<file path="config.mk">
export PLATFORM = asap7
export DESIGN_NAME = csr_req_master_flat
export DESIGN_NICKNAME = d
export VERILOG_FILES = /design/src/rtl/csr_req_master_if.sv /design/src/rtl/csr_req_master.sv /design/src/flat_wrapper.sv
export SDC_FILE = /design/constraint.sdc
export NUM_CORES = 1
export LEC_CHECK = 0
export BUFFER_PORTS_ARGS = -buffer_cell BUFx3_ASAP7_75t_R
export CAP_MARGIN = 20
export CORE_MARGIN = 2
export CORE_UTILIZATION = 35
export CORNER = BC
export DETAILED_ROUTE_END_ITERATION = 8
export GPL_ROUTABILITY_DRIVEN = 0
export HOLD_SLACK_MARGIN = 12.0
export PLACE_DENSITY = 0.63
export SETUP_SLACK_MARGIN = 15.0
export SYNTH_ARGS = -nofsm -noshare
export SYNTH_HDL_FRONTEND = slang
export SYNTH_SLANG_ARGS = --single-unit
</file>
<file path="constraint.sdc">
# times in ps, capacitances in fF
create_clock -name clk_i -period 430 [get_ports clk_i]
set_input_delay 64.5 -clock clk_i [delete_from_list [all_inputs] [get_ports clk_i]]
set_output_delay 64.5 -clock clk_i [all_outputs]
set_load 3 [all_outputs]
</file>
<file path="src/rtl/csr_req_master_if.sv">
// csr_req_master_if: host command/response and CSR-unit signals of csr_req_master.
interface csr_req_master_if;
  logic        cmd_valid_i;
  logic        cmd_ready_o;
  logic [11:0] cmd_addr_i;
  logic [31:0] cmd_data_i;
  logic [1:0]  cmd_op_i;
  logic        rsp_valid_o;
  logic        rsp_ready_i;
  logic [31:0] rsp_rdata_o;
  logic        rsp_err_o;
  logic [11:0] csr_addr_o;
  logic [31:0] csr_data_o;
  logic [1:0]  csr_op_o;
  logic        csr_we_o;
  logic [31:0] csr_data_i;
  logic [15:0] txn_cnt_o;
  modport master (
    input  cmd_valid_i, cmd_addr_i, cmd_data_i, cmd_op_i, rsp_ready_i, csr_data_i,
    output cmd_ready_o, rsp_valid_o, rsp_rdata_o, rsp_err_o,
           csr_addr_o, csr_data_o, csr_op_o, csr_we_o, txn_cnt_o
  );
  modport slave (
    output cmd_valid_i, cmd_addr_i, cmd_data_i, cmd_op_i, rsp_ready_i, csr_data_i,
    input  cmd_ready_o, rsp_valid_o, rsp_rdata_o, rsp_err_o,
           csr_addr_o, csr_data_o, csr_op_o, csr_we_o, txn_cnt_o
  );
endinterface

</file>
<file path="src/rtl/csr_req_master.sv">
// csr_req_master: sequences one host CSR command as read-then-optional-write and returns the old value.
// CSR_REQ_RO_CHECK_EN: when defined, needed writes to addr[11:10] == 2'b11 are rejected with rsp_err_o.
module csr_req_master (
  input logic               clk_i,
  input logic               rst_ni,
  csr_req_master_if.master  bus
);
  localparam logic [1:0] IDLE  = 2'd0;
  localparam logic [1:0] READ  = 2'd1;
  localparam logic [1:0] WRITE = 2'd2;
  localparam logic [1:0] RESP  = 2'd3;
  logic [1:0]  state_q, state_d;
  logic [11:0] addr_q, addr_d;
  logic [31:0] data_q, data_d;
  logic [1:0]  op_q, op_d;
  logic [31:0] rdata_q, rdata_d;
  logic [15:0] txn_cnt_q, txn_cnt_d;
  logic        cmd_hs, rsp_hs, wr_need, wr_rej;
  assign cmd_hs  = bus.cmd_valid_i && bus.cmd_ready_o;
  assign rsp_hs  = bus.rsp_valid_o && bus.rsp_ready_i;
  // set/clear with a zero mask and read-only ops leave the CSR untouched
  assign wr_need = (op_q == 2'b00) || (op_q != 2'b11 && data_q != '0);
`ifdef CSR_REQ_RO_CHECK_EN
  logic err_q, err_d;
  assign wr_rej        = wr_need && addr_q[11:10] == 2'b11;
  assign err_d         = (state_q == READ) ? wr_rej : err_q;
  assign bus.rsp_err_o = err_q;
  always_ff @(posedge clk_i or negedge rst_ni)
    if (!rst_ni) err_q <= 1'b0;
    else         err_q <= err_d;
`else
  assign wr_rej        = 1'b0;
  assign bus.rsp_err_o = 1'b0;
`endif
  always_comb begin
    state_d = state_q;
    case (state_q)
      IDLE:    state_d = cmd_hs ? READ : IDLE;
      READ:    state_d = (wr_need && !wr_rej) ? WRITE : RESP;
      WRITE:   state_d = RESP;
      default: state_d = rsp_hs ? IDLE : RESP;
    endcase
  end
  assign addr_d    = cmd_hs ? bus.cmd_addr_i : addr_q;
  assign data_d    = cmd_hs ? bus.cmd_data_i : data_q;
  assign op_d      = cmd_hs ? bus.cmd_op_i   : op_q;
  assign rdata_d   = (state_q == READ) ? bus.csr_data_i : rdata_q;
  assign txn_cnt_d = txn_cnt_q + 16'(rsp_hs);
  always_ff @(posedge clk_i or negedge rst_ni)
    if (!rst_ni) begin
      state_q   <= IDLE;
      addr_q    <= '0;
      data_q    <= '0;
      op_q      <= '0;
      rdata_q   <= '0;
      txn_cnt_q <= '0;
    end else begin
      state_q   <= state_d;
      addr_q    <= addr_d;
      data_q    <= data_d;
      op_q      <= op_d;
      rdata_q   <= rdata_d;
      txn_cnt_q <= txn_cnt_d;
    end
  // strobes decode straight from the state flop so reset drops them asynchronously
  assign bus.cmd_ready_o = rst_ni && state_q == IDLE;
  assign bus.rsp_valid_o = state_q == RESP;
  assign bus.csr_we_o    = state_q == WRITE;
  assign bus.rsp_rdata_o = rdata_q;
  assign bus.csr_addr_o  = addr_q;
  assign bus.csr_data_o  = data_q;
  assign bus.csr_op_o    = op_q;
  assign bus.txn_cnt_o   = txn_cnt_q;
endmodule

</file>
<file path="src/flat_wrapper.sv">
// flat-port wrapper written by rule: the top's interface ports become plain ports
module csr_req_master_flat 
  (clk_i, rst_ni, bus_cmd_valid_i, bus_cmd_addr_i, bus_cmd_data_i, bus_cmd_op_i, bus_rsp_ready_i, bus_csr_data_i, bus_cmd_ready_o, bus_rsp_valid_o, bus_rsp_rdata_o, bus_rsp_err_o, bus_csr_addr_o, bus_csr_data_o, bus_csr_op_o, bus_csr_we_o, bus_txn_cnt_o);
  csr_req_master_if bus_i ();
  input logic clk_i;
  input logic rst_ni;
  input wire logic [$bits(bus_i.cmd_valid_i)-1:0] bus_cmd_valid_i;
  input wire logic [$bits(bus_i.cmd_addr_i)-1:0] bus_cmd_addr_i;
  input wire logic [$bits(bus_i.cmd_data_i)-1:0] bus_cmd_data_i;
  input wire logic [$bits(bus_i.cmd_op_i)-1:0] bus_cmd_op_i;
  input wire logic [$bits(bus_i.rsp_ready_i)-1:0] bus_rsp_ready_i;
  input wire logic [$bits(bus_i.csr_data_i)-1:0] bus_csr_data_i;
  output wire logic [$bits(bus_i.cmd_ready_o)-1:0] bus_cmd_ready_o;
  output wire logic [$bits(bus_i.rsp_valid_o)-1:0] bus_rsp_valid_o;
  output wire logic [$bits(bus_i.rsp_rdata_o)-1:0] bus_rsp_rdata_o;
  output wire logic [$bits(bus_i.rsp_err_o)-1:0] bus_rsp_err_o;
  output wire logic [$bits(bus_i.csr_addr_o)-1:0] bus_csr_addr_o;
  output wire logic [$bits(bus_i.csr_data_o)-1:0] bus_csr_data_o;
  output wire logic [$bits(bus_i.csr_op_o)-1:0] bus_csr_op_o;
  output wire logic [$bits(bus_i.csr_we_o)-1:0] bus_csr_we_o;
  output wire logic [$bits(bus_i.txn_cnt_o)-1:0] bus_txn_cnt_o;
  assign bus_i.cmd_valid_i = bus_cmd_valid_i;
  assign bus_i.cmd_addr_i = bus_cmd_addr_i;
  assign bus_i.cmd_data_i = bus_cmd_data_i;
  assign bus_i.cmd_op_i = bus_cmd_op_i;
  assign bus_i.rsp_ready_i = bus_rsp_ready_i;
  assign bus_i.csr_data_i = bus_csr_data_i;
  assign bus_cmd_ready_o = bus_i.cmd_ready_o;
  assign bus_rsp_valid_o = bus_i.rsp_valid_o;
  assign bus_rsp_rdata_o = bus_i.rsp_rdata_o;
  assign bus_rsp_err_o = bus_i.rsp_err_o;
  assign bus_csr_addr_o = bus_i.csr_addr_o;
  assign bus_csr_data_o = bus_i.csr_data_o;
  assign bus_csr_op_o = bus_i.csr_op_o;
  assign bus_csr_we_o = bus_i.csr_we_o;
  assign bus_txn_cnt_o = bus_i.txn_cnt_o;
  csr_req_master u_core (.clk_i(clk_i), .rst_ni(rst_ni), .bus(bus_i));
endmodule
</file>
<file path="asap7_excerpts/config.mk">
# From asap7/config.mk (excerpt)
# A value set with ?= is a default, which the design's own settings replace.
export DONT_USE_CELLS          = *x1p*_ASAP7* *xp*_ASAP7*
export DONT_USE_CELLS          += SDF* ICG*
export PLACE_DENSITY ?= 0.60
export MIN_ROUTING_LAYER       ?= M2
export MIN_CLK_ROUTING_LAYER   ?= M4
export MAX_ROUTING_LAYER       ?= M7
</file>
<file path="asap7_excerpts/tech.lef">
# From asap7/lef/asap7_tech_1x_201209.lef (excerpt)
LAYER M2
  TYPE ROUTING ;
  DIRECTION HORIZONTAL ;
  WIDTH 0.018 ;
  PITCH 0.045 0.036 ;
END M2
LAYER M3
  TYPE ROUTING ;
  DIRECTION VERTICAL ;
  PITCH 0.036 ;
  WIDTH 0.018 ;
END M3
LAYER M4
  TYPE ROUTING ;
  DIRECTION HORIZONTAL ;
  PITCH 0.048 ;
  WIDTH 0.024 ;
END M4
LAYER M5
  TYPE ROUTING ;
  DIRECTION VERTICAL ;
  PITCH 0.048 ;
  WIDTH 0.024 ;
END M5
LAYER M6
  TYPE ROUTING ;
  DIRECTION HORIZONTAL ;
  PITCH 0.064 ;
  WIDTH 0.032 ;
END M6
LAYER M7
  TYPE ROUTING ;
  DIRECTION VERTICAL ;
  PITCH 0.064 ;
  WIDTH 0.032 ;
  TYPE ROUTING ;
  DIRECTION VERTICAL ;
END M7
# From asap7/lef/asap7sc7p5t_28_R_1x_220121a.lef (excerpt)
SITE asap7sc7p5t
  CLASS CORE ;
  SIZE 0.054 BY 0.270 ;
END asap7sc7p5t
</file>
<file path="asap7_excerpts/setRC.tcl">
# From asap7/setRC.tcl (excerpt)
# kohm/um and fF/um, for estimates until the routed wires are extracted.
set_layer_rc -layer M2 -resistance 4.62311E-02 -capacitance 1.84542E-01
set_layer_rc -layer M3 -resistance 3.63251E-02 -capacitance 1.53955E-01
set_layer_rc -layer M4 -resistance 2.03083E-02 -capacitance 1.89434E-01
set_layer_rc -layer M5 -resistance 1.93005E-02 -capacitance 1.71593E-01
set_layer_rc -layer M6 -resistance 1.18619E-02 -capacitance 1.76146E-01
set_layer_rc -layer M7 -resistance 1.25311E-02 -capacitance 1.47030E-01
set_wire_rc -signal -resistance 3.23151E-02 -capacitance 1.73323E-01
set_wire_rc -clock -resistance 5.13971E-02 -capacitance 1.44549E-01
</file>
<file path="asap7_excerpts/cells.lib">
/* Parts of the Liberty data used for synthesis and timing (excerpt, values as in the source). It
   holds, for a selection of cell families, the type with the most instances after synthesis of the
   first run. Some cells of the worst setup path after layout of the first run are included. Delay
   tables are given for some arcs of that path, cut to the rows and columns near its slews and
   loads. Units and nominal conditions, the same in each file, are given once. Everything else is
   left out. */
/* asap7/lib/NLDM/asap7sc7p5t_AO_RVT_FF_nldm_211120.lib.gz */
library (asap7sc7p5t_AO_RVT_FF_nldm_211120) {
  delay_model : table_lookup;
  capacitive_load_unit (1,ff);
  leakage_power_unit : "1pW";
  time_unit : "1ps";
  voltage_unit : "1V";
  nom_temperature : 0;
  nom_voltage : 0.77;
  operating_conditions (PVT_0P77V_0C) {
    process : 1;
    temperature : 0;
    voltage : 0.77;
  }
  cell (AO21x1_ASAP7_75t_R) {
    area : 0.08748;
    leakage_power () {
      value : 82.0151;
    }
    pin (Y) {
      direction : output;
      function : "(A1 * A2) + (B)";
    }
    pin (A1) {
      direction : input;
      capacitance : 0.620008;
    }
    pin (A2) {
      direction : input;
      capacitance : 0.634173;
    }
    pin (B) {
      direction : input;
      capacitance : 0.634463;
    }
  }
}
/* asap7/lib/NLDM/asap7sc7p5t_INVBUF_RVT_FF_nldm_220122.lib.gz */
library (asap7sc7p5t_INVBUF_RVT_FF_nldm_211120) {
  lu_table_template (delay_template_7x7_x1) {
    variable_1 : input_net_transition;
    variable_2 : total_output_net_capacitance;
  }
  cell (BUFx3_ASAP7_75t_R) {
    area : 0.08748;
    pin (Y) {
      direction : output;
      function : "A";
      timing () {
        related_pin : "A";
        timing_sense : positive_unate;
        timing_type : combinational;
        cell_rise (delay_template_7x7_x1) {
          index_1 ("5, 10, 20, 40, 80, 160");
          index_2 ("1.44, 2.88, 5.76, 11.52, 23.04, 46.08");
          values ( \
            "11.5991, 13.2707, 16.1685, 21.4832, 31.7658, 52.1587", \
            "13.1278, 14.7776, 17.6644, 22.9715, 33.2555, 53.6453", \
            "15.8255, 17.495, 20.3944, 25.6585, 35.9459, 56.3511", \
            "19.397, 21.1285, 24.0605, 29.4169, 39.6587, 60.0748", \
            "24.01, 25.8579, 28.8689, 34.2457, 44.549, 64.9698", \
            "29.7434, 31.8028, 35.0564, 40.4207, 50.6544, 71.1613" \
          );
        }
      }
    }
    pin (A) {
      direction : input;
      capacitance : 0.693513;
    }
  }
  cell (INVx1_ASAP7_75t_R) {
    area : 0.04374;
    leakage_power () {
      value : 32.6162;
    }
    pin (Y) {
      direction : output;
      function : "!A";
    }
    pin (A) {
      direction : input;
      capacitance : 0.683716;
    }
  }
}
/* asap7/lib/NLDM/asap7sc7p5t_SIMPLE_RVT_FF_nldm_211120.lib.gz */
library (asap7sc7p5t_SIMPLE_RVT_FF_nldm_250407) {
  lu_table_template (delay_template_7x7) {
    variable_1 : input_net_transition;
    variable_2 : total_output_net_capacitance;
  }
  cell (AND3x1_ASAP7_75t_R) {
    area : 0.08748;
    pin (Y) {
      direction : output;
      function : "(A * B * C)";
      timing () {
        related_pin : "B";
        timing_sense : positive_unate;
        timing_type : combinational;
        cell_rise (delay_template_7x7) {
          index_1 ("80, 160");
          index_2 ("0.72, 1.44, 2.88");
          values ( \
            "26.2325, 28.9676, 33.5729", \
            "31.7725, 34.6854, 39.4779" \
          );
        }
      }
    }
    pin (A) {
      direction : input;
      capacitance : 0.653322;
    }
    pin (B) {
      direction : input;
      capacitance : 0.612447;
    }
    pin (C) {
      direction : input;
      capacitance : 0.645417;
    }
  }
}
/* asap7/lib/NLDM/asap7sc7p5t_SEQ_RVT_FF_nldm_220123.lib */
library (asap7sc7p5t_SEQ_RVT_FF_nldm_220123) {
  cell (DFFASRHQNx1_ASAP7_75t_R) {
    area : 0.37908;
    leakage_power () {
      value : 190.671;
    }
    pin (QN) {
      direction : output;
      function : "IQN";
    }
    pin (CLK) {
      direction : input;
      capacitance : 0.503152;
    }
    pin (D) {
      direction : input;
      capacitance : 0.623429;
    }
    pin (RESETN) {
      direction : input;
      capacitance : 0.802909;
    }
    pin (SETN) {
      direction : input;
      capacitance : 1.16446;
    }
    ff (IQN,IQNN) {
      clear : "!SETN";
      clocked_on : "CLK";
      next_state : "!D";
      preset : "!RESETN";
    }
  }
}
</file>
Word level (Yosys, flattened, before mapping)
Cells that the tools add are included.
{ "totals": {"ram_bits": 0, "memories": 0, "romBits": 0, "latch_bits": 0, "regBits": 96} }
{ "classes": {"div_mod_pow": 0, "n_mux": 4, "n_eq_ne": 4, "n_bitwise": 0, "order_cmp": 0, "addsub": 1, "reduce_logical": 8, "shift": 0, "mul": 0} }
{ "op_table": {"columns": ["operator", "count"], "rows": [
  ["32-bit nonzero test", 1],
  ["16-bit by 1-bit adder with 16-bit output", 1],
  ["2-bit case mux with 3 select lines", 1],
  ["2-bit == test, second input constant", 2],
  ["1-bit logical AND", 4],
  ["2-bit zero test", 2],
  ["2-bit by 1-bit == test with 1-bit output, second input constant", 1],
  ["1-bit two-way mux", 2],
  ["2-bit two-way mux", 1],
  ["2-bit inequality test, second input constant", 1],
  ["1-bit logical OR", 1]
]} }

Logic depth before layout (Yosys ltp)
Gate-level depths: netlist of the first run.
{ "depth": {"ltp_word": 5, "mapped_depth": 6, "ltp_nobuf": 4} }

Worst setup path after synthesis of the first run
No wires, ideal clock.
{ "synth_timing": {"kind": "input port to output port", "startpoint": "input port rst_ni", "endpoint": "output port bus_cmd_ready_o", "path_slack_ps": 228.8, "arrival_ps": 136.7, "n_path_buf": 2, "stages": 3, "path_cell_list": "AND3x1 BUFx2 BUFx2"} }
{ "synth_via": {"elab_chain_len": 1} }
{ "synth_lines": {"columns": ["item", "line", "source"], "rows": [
  ["start: declaration", "flat_wrapper.sv:6", "input logic rst_ni;"],
  ["1-bit logical AND", "csr_req_master.sv:66", "assign bus.cmd_ready_o = rst_ni && state_q == IDLE;"],
  ["end: declaration", "flat_wrapper.sv:13", "output wire logic [$bits(bus_i.cmd_ready_o)-1:0] bus_cmd_ready_o;"]
]} }
No other way between the ends.

Final worst setup path of the first run
Same ends and word-level chain as after synthesis.

Use of the excerpt's cells after synthesis of the first run
{ "synth_cells_by_type": {"columns": ["cell_type", "count", "total_area_um2"], "rows": [
  ["INVx1", 97, 4.243],
  ["DFFASRHQNx1", 96, 36.392],
  ["AO21x1", 75, 6.561],
  ["AND3x1", 47, 4.112],
  ["BUFx3", 1, 0.087],
  ["types not in the excerpt (19)", 116, 11.431],
  ["total", 432, 62.825]
]} }

Worst setup path after layout of the first run, arc by arc
With extracted wires. A load is pins plus wire; the timer also models wire resistance, so a delay can differ from the table's value at that load.
{ "layout_path_start": {"kind": "input port to output port", "port_arrival_ps": 64.5} }
{ "layout_path_arcs": {"columns": ["cell_type", "arc", "edges", "wire_delay_in_ps", "input_transition_ps", "fanout", "output_load_fF", "cell_delay_ps", "t_out_ps"], "rows": [
  ["BUFx3", "A->Y", "rise->rise", 0.1, 0.3, 45, 42.13, 31.4, 96.0],
  ["AND3x1", "B->Y", "rise->rise", 22.4, 118.2, 2, 1.96, 33.3, 151.7],
  ["BUFx3", "A->Y", "rise->rise", 0.2, 18.2, 47, 36.52, 34.8, 186.7],
  ["BUFx3", "A->Y", "rise->rise", 20.6, 104.6, 1, 3.26, 28.0, 235.3]
]} }
{ "layout_path_end": {"arrival_ps": 235.7, "t_required_ps": 365.5, "path_slack_ps": 129.8} }

==> flow_summary_export.csv, run 1 <==
group,metric,value,unit
detailed_routing,dr_wl_m4,287,um
timing,worst_slew_pin_slew,227,ps
yosys,synth_most_common_cell,"INVx1",
timing,drv_slew,0,
timing,rsz0062_at_grt,"no",
timing,setup_violations,0,
detailed_routing,drtPass1Iterations,2,
yosys,async_reset_ff_share,100,%
clock_tree,ctsRootBufferMaster,"BUFx4",
clock_tree,clkLatencyLatePin,48,ps
timing,fmax,3330,MHz
placed_design,io_buffers,178,
detailed_routing,dr_total_vias,4695,
hold_path,hold_class,"input pin to async pin",
detailed_routing,drcViolationCount,0,
timing,setup_tns,0,ps
clock_tree,htree_levels,3,
power_and_ir_drop,power_density,19800,nW/um^2
yosys,synth.distinct_cells,24,
layout,fillers,936,
yosys,synth_top_area_share,57.9,%
floorplanning,io_pins,180,
setup_path,worstSetupPathType,"input pin to output pin",
timing,maxSlewHeadroom,29.2,%
clock_tree,cts_buffer_depth,2,
placed_design,dp_cells,784,
clock_tree,cts_resized,0,
timing,min_period,300,ps
yosys,ys_top_cells_by_count,"97 x INVx1, 96 x DFFASRHQNx1, 75 x AO21x1",
yosys,synth_area,62.8,sq um
setup_path,cp-end-kind,"output pin",
yosys,synth_area_leaders,"DFFASRHQNx1 58%, AO21x1 10%, INVx1 6.8%, AND3x1 6.5%, NOR2x1 4.7%",
detailed_routing,drt-total-wl,1610,um
yosys,synth_flop_cell,"DFFASRHQNx1",
floorplanning,rows,49,
floorplanning,core_area,176,sq um
setup_path,crit_fanout,47,
clock_tree,cts_tree,"built",
setup_path,start_kind,"input pin",
floorplanning,die-area,303,sq um
outcome,status,"finished, final reports clean",
setup_path,r2r_setup_slack,176,ps
placed_design,placed_cell_area,84.1,sq um
detailed_routing,drt_iter0_drc,91,
clock_tree,post_cts.repair.setup_buffers,0,
setup_path,r2r_end,"u_core.bus.rsp_rdata_o[25]",
detailed_routing,ant_nets,0,
yosys,yosys_warnings,1,
layout,fin_cells,799,
clock_tree,cts_buffers,9,
clock_tree,cts_hold_buf,0,
global_routing,track_usage,6.43,%
setup_path,cp.required,366,ps
detailed_routing,wire_per_inst,2.01,um
run,cap_violations,0,
floorplanning,die_y,17.4,um
power_and_ir_drop,p_leak,0.0394,uW
yosys,synthCells,432,
setup_path,r2r_cells,5,
clock_tree,clk_pin_slew,20,ps
clock_tree,clkSinkCount,96,
yosys,syn_area_per_cell,0.145,sq um
yosys,seq_area_frac_synth,57.9,%
layout,nets,779,
power_and_ir_drop,ir_worst_vdd,3190,uV
detailed_routing,vias_per_cell,5.88,
layout,drive_gt1_share,31.2,%
floorplanning,die_w,17.4,um
setup_path,r2r-start,"u_core.state_q[0]",
detailed_routing,wl_m3,646,um
global_routing,grt-ovfl-total,0,
global_routing,grt_pass1_vias,4588,
floorplanning,initial_core_util,35.6,%
placed_design,hpwlAfterDp,1290,um
global_routing,grt_pass1_wl,2480,um
layout,n_antenna_cell,0,
yosys,yosysTopAreaCell,"DFFASRHQNx1",
detailed_routing,drt-m2-wl,583,um
timing,timing.hold.ws,17.5,ps
layout,area_growth,36.5,%
global_routing,grt_max_degree,60,
layout,final_cell_area,85.7,sq um
timing,skew,3.44,ps
timing,hold_viol,0,
yosys,ys_ff_latch,96,
setup_path,critPathArrivalTime,236,ps
timing,min_period_over_period,69.8,%
-- per-layer routing --
metal | share of wire [%] | GRT usage, % | vias to the layer above
M1 | - | - | 1787
M2 | 36 | 13.1 | 2466
M3 | 40 | 10.9 | 351
M4 | 18 | 5.48 | 91
M5 | 5.6 | 2.63 | 0
M6 | 0 | 0 | 0
M7 | 0 | 0 | -
-- kinds of logic (layout without fill, tap and decap cells) --
family	Yosys count	count (layout)	share of synthesized area [%]
AO/OA/AOI/OAI	84	84	12.0
XOR/XNOR	14	14	3.69
buffers and inverters	120	294	9.45
flip-flops	96	96	57.9
other	2	97	0.139
AND/OR/NAND/NOR	116	116	16.8
-- cell usage in the layout, fill, tap and decap left out, drive strengths merged, types with 3 or more instances in the layout --
cell and count:
AND3 47, INV 99, AO21 75, OA21 5, XNOR2 14, TIEHI 96, OR3 7, AND4 6
NOR2 34, OR5 3, AND2 5, DFFASRHQN 96, BUF 195, OR4 6, AND5 4
-- metrics by stage --
stage	total power, uW	setup WS [ps]	util, %
floorplan	1190	229	-
global placement	1510	139	47.6
detailed placement	1520	140	47.6
CTS	1720	139	48.6
global route	1770	127	48.6
finish	1700	130	48.6
-- power by group --
| part | total [uW] | leakage [uW] | switching [uW] | internal [uW] |
|---|---|---|---|---|
| sequential | 651 | 0.0110 | 105 | 546 |
| clock | 195 | 0.00133 | 105 | 89.7 |
| combinational | 853 | 0.0270 | 430 | 423 |
| total | 1700 | 0.0394 | 641 | 1060 |
-- layout make-up --
type	count	area, sq um	share of cell area, %
Sequential cell	96	36.4	42.4
Multi-Input combinational cell	214	20.4	23.8
Timing Repair Buffer	182	15.9	18.6
Inverter	97	4.24	4.95
Tie cell	97	4.24	4.95
Tap cell	98	2.86	3.33
Clock buffer	13	1.53	1.79
Clock inverter	2	0.146	0.170
-- sequential cells by signal (all words and copies together), names as in the netlist --
register and cells:
u_core.bus.csr_data_o 32, u_core.bus.csr_addr_o 12, u_core.bus.csr_op_o 2, u_core.bus.rsp_rdata_o 32
u_core.bus.txn_cnt_o 16, u_core.state_q 2
-- worst max-delay path, stage by stage --
cell	delay (ps)
BUFx3	31
AND3x1	33
BUFx3	35
BUFx3	28
-- how the worst max path moves through the flow --
stage | cells past startpoint | endpoint | startpoint
final | 4 | bus_cmd_ready_o | rst_ni
after global routing | 4 | bus_cmd_ready_o | rst_ni
after CTS | 4 | bus_cmd_ready_o | rst_ni
after detailed placement | 4 | bus_cmd_ready_o | rst_ni
after floorplan | 3 | bus_cmd_ready_o | rst_ni
after global placement | 4 | bus_cmd_ready_o | rst_ni
(Power assumes the default switching activity.)
==> inputs of run 2 (changes only) <==
==> constraint.sdc (replaced) <==
# times in ps, capacitances in fF
create_clock -name clk_i -period 290 [get_ports clk_i]
set_input_delay 43.5 -clock clk_i [delete_from_list [all_inputs] [get_ports clk_i]]
set_output_delay 43.5 -clock clk_i [all_outputs]
set_load 3 [all_outputs]
==> run 2 against run 1 <==
Net effect: clock skew up 0.14 ps; wire length up 6.2%; worst setup slack worse by 100 ps; sequential share of layout area down 2.7 points; non-clock buffer count up 73; count of clock-buffer cells in the layout up 1; global-route usage up 0.22 points; die area unchanged; combinational power up 50%; largest cell class unchanged; highest routed layer unchanged.
==> flow_summary_export.csv, run 2 (synthesis gave the netlist of run 1 again) <==
group,metric,value,unit
timing,min_period_over_period,91.3,%
layout,final_util,51.8,%
power_and_ir_drop,p_int,1610,uW
setup_path,r2r_cells,5,
detailed_routing,drcViolationCount,0,
timing,skew,3.58,ps
power_and_ir_drop,combPwrFrac,49.8,%
timing,maxSlewHeadroom,34.3,%
layout,fillers,887,
timing,worst_slew_pin_slew,210,ps
timing,drv_slew,0,
setup_path,worstSetupPathType,"flip-flop to output pin",
setup_path,cp-end-kind,"output pin",
global_routing,grt-ovfl-total,0,
run,cap_violations,0,
power_and_ir_drop,p_seq_share,37.5,%
setup_path,slowest_stage,"DFFASRHQNx1",
floorplanning,die-area,303,sq um
setup_path,crit_fanout,47,
global_routing,track_usage,6.65,%
floorplanning,initial_core_util,35.6,%
clock_tree,cts_buffer_depth,2,
clock_tree,cts_buffers,9,
timing,fmax,3780,MHz
placed_design,io_buffers,178,
power_and_ir_drop,ir_worst_vdd,4870,uV
power_and_ir_drop,p_clk_share,12.7,%
floorplanning,die_y,17.4,um
power_and_ir_drop,p_leak,0.0430,uW
floorplanning,io_pins,180,
placed_design,placed_cell_area,84.3,sq um
detailed_routing,ant_nets,0,
global_routing,grt_pass1_wl,2570,um
layout,most-common-layout-cells,"181 x BUFx3, 97 x INVx1, 96 x DFFASRHQNx1, 96 x TIEHIx1, 75 x AO21x1",
setup_path,cp.required,247,ps
power_and_ir_drop,switching_power,968,uW
clock_tree,cts_resized,0,
layout,final_common_cell,"BUFx3",
setup_path,cp_cell_sequence,"AND3x1 -> BUFx3 -> BUFx3",
global_routing,grt_max_degree,97,
layout,final_cell_area,91.5,sq um
clock_tree,clk_pin_slew,22,ps
layout,drive_gt1_share,37.7,%
layout,regArea,36.4,sq um
clock_tree,cts_tree,"built",
setup_path,start_kind,"flip-flop",
layout,area_growth,45.6,%
detailed_routing,dr_total_vias,5130,
layout,nets,852,
floorplanning,core_area,176,sq um
detailed_routing,vias_per_cell,5.88,
power_and_ir_drop,power_density,28200,nW/um^2
detailed_routing,drtPass1Iterations,4,
power_and_ir_drop,swShare,37.5,%
timing,rsz0062_at_grt,"no",
timing,hold_viol,0,
clock_tree,htree_levels,3,
clock_tree,clkSinkCount,96,
placed_design,hpwlAfterDp,1290,um
layout,multi_input_comb_area,20.4,sq um
setup_path,critPathArrivalTime,221,ps
detailed_routing,drt_iter0_drc,114,
global_routing,grt_pass1_vias,4685,
detailed_routing,drt-total-wl,1710,um
layout,n_antenna_cell,0,
clock_tree,clkLatencyLatePin,49,ps
outcome,status,"finished, final reports clean",
setup_path,slowest_delay,59,ps
hold_path,hold_class,"input pin to flip-flop",
detailed_routing,wire_per_inst,1.96,um
setup_path,path_common_cell,"BUFx3",
floorplanning,rows,49,
timing,min_period,265,ps
timing,setup_tns,0,ps
timing,setup_violations,0,
clock_tree,ctsRootBufferMaster,"BUFx4",
floorplanning,die_w,17.4,um
hold_path,min_path_cells,3,
run 2: cell types whose count changed in the layout (fill, tap and decap cells not counted):
cell,change
BUFx8,+1
BUFx12,+1
BUFx3,-1
BUFx2,+71
BUFx6f,+2
INVx3,-1
run 2: worst max-delay path: cells and delay by family (launching register included):
kind                   cells  cell delay [ps]
buffers and inverters      2               63
DFF                        1               59
and+or+nand+nor            1               26
run 2: worst paths after layout:
path	from	end	slack, ps
worst max-delay path	u_core.state_q[0]	bus_cmd_ready_o	25
worst min-delay path	bus_cmd_addr_i[2]	u_core.bus.csr_addr_o[2]	15
worst max register to register	u_core.state_q[0]	u_core.bus.rsp_rdata_o[14]	80
worst min register to register	u_core.bus.txn_cnt_o[15]	u_core.bus.txn_cnt_o[15]	42
max in group asynchronous	rst_ni	u_core.bus.csr_data_o[8]	199
min in group asynchronous	rst_ni	u_core.bus.txn_cnt_o[15]	20
run 2: per-layer routing:
metal | track usage, % | vias to the layer above | wire, um
M3 | 11.0 | 384 | 699
M6 | 0 | 0 | 0
M4 | 5.35 | 80 | 275
M5 | 2.87 | 0 | 99
M2 | 14.0 | 2733 | 631
M7 | 0 | - | 0
M1 | - | 1933 | -
run 2: area by class of cell:
cell class | instances | area share [%]
sequential | 96 | 39.8
timing repair buffer | 255 | 23.4
multi-input combinational | 214 | 22.3
inverter | 97 | 4.64
tie | 97 | 4.64
tap | 98 | 3.12
clock buffer | 14 | 2.04
clock inverter | 1 | 0.0797
run 2: power groups by stage:
stage / combinational, uW / clock [uW] / sequential (uW)
finish: 1280 / 327 / 968
global placement: 1260 / 0 / 980
floorplan: 806 / 0 / 961
CTS: 1290 / 331 / 969
detailed placement: 1270 / 0 / 983
global route: 1350 / 346 / 982
run 2: what timing repair did:
action,in CTS,in global routing
hold buffers,36,36
setup buffers,0,0
endpoints found under the hold margin,36,36
run 2: through the flow:
stage          std cells  hold slack (ps)  setup WS, ps  total power, uW
2_1_floorplan        527             26.6           106             1770
3_3_place_gp         785             41.8          89.7             2240
3_5_place_dp         785             42.4          85.6             2250
4_1_cts              836             12.0          30.4             2590
5_1_grt              872             12.2          15.3             2670
6_report             872             14.5          25.1             2580
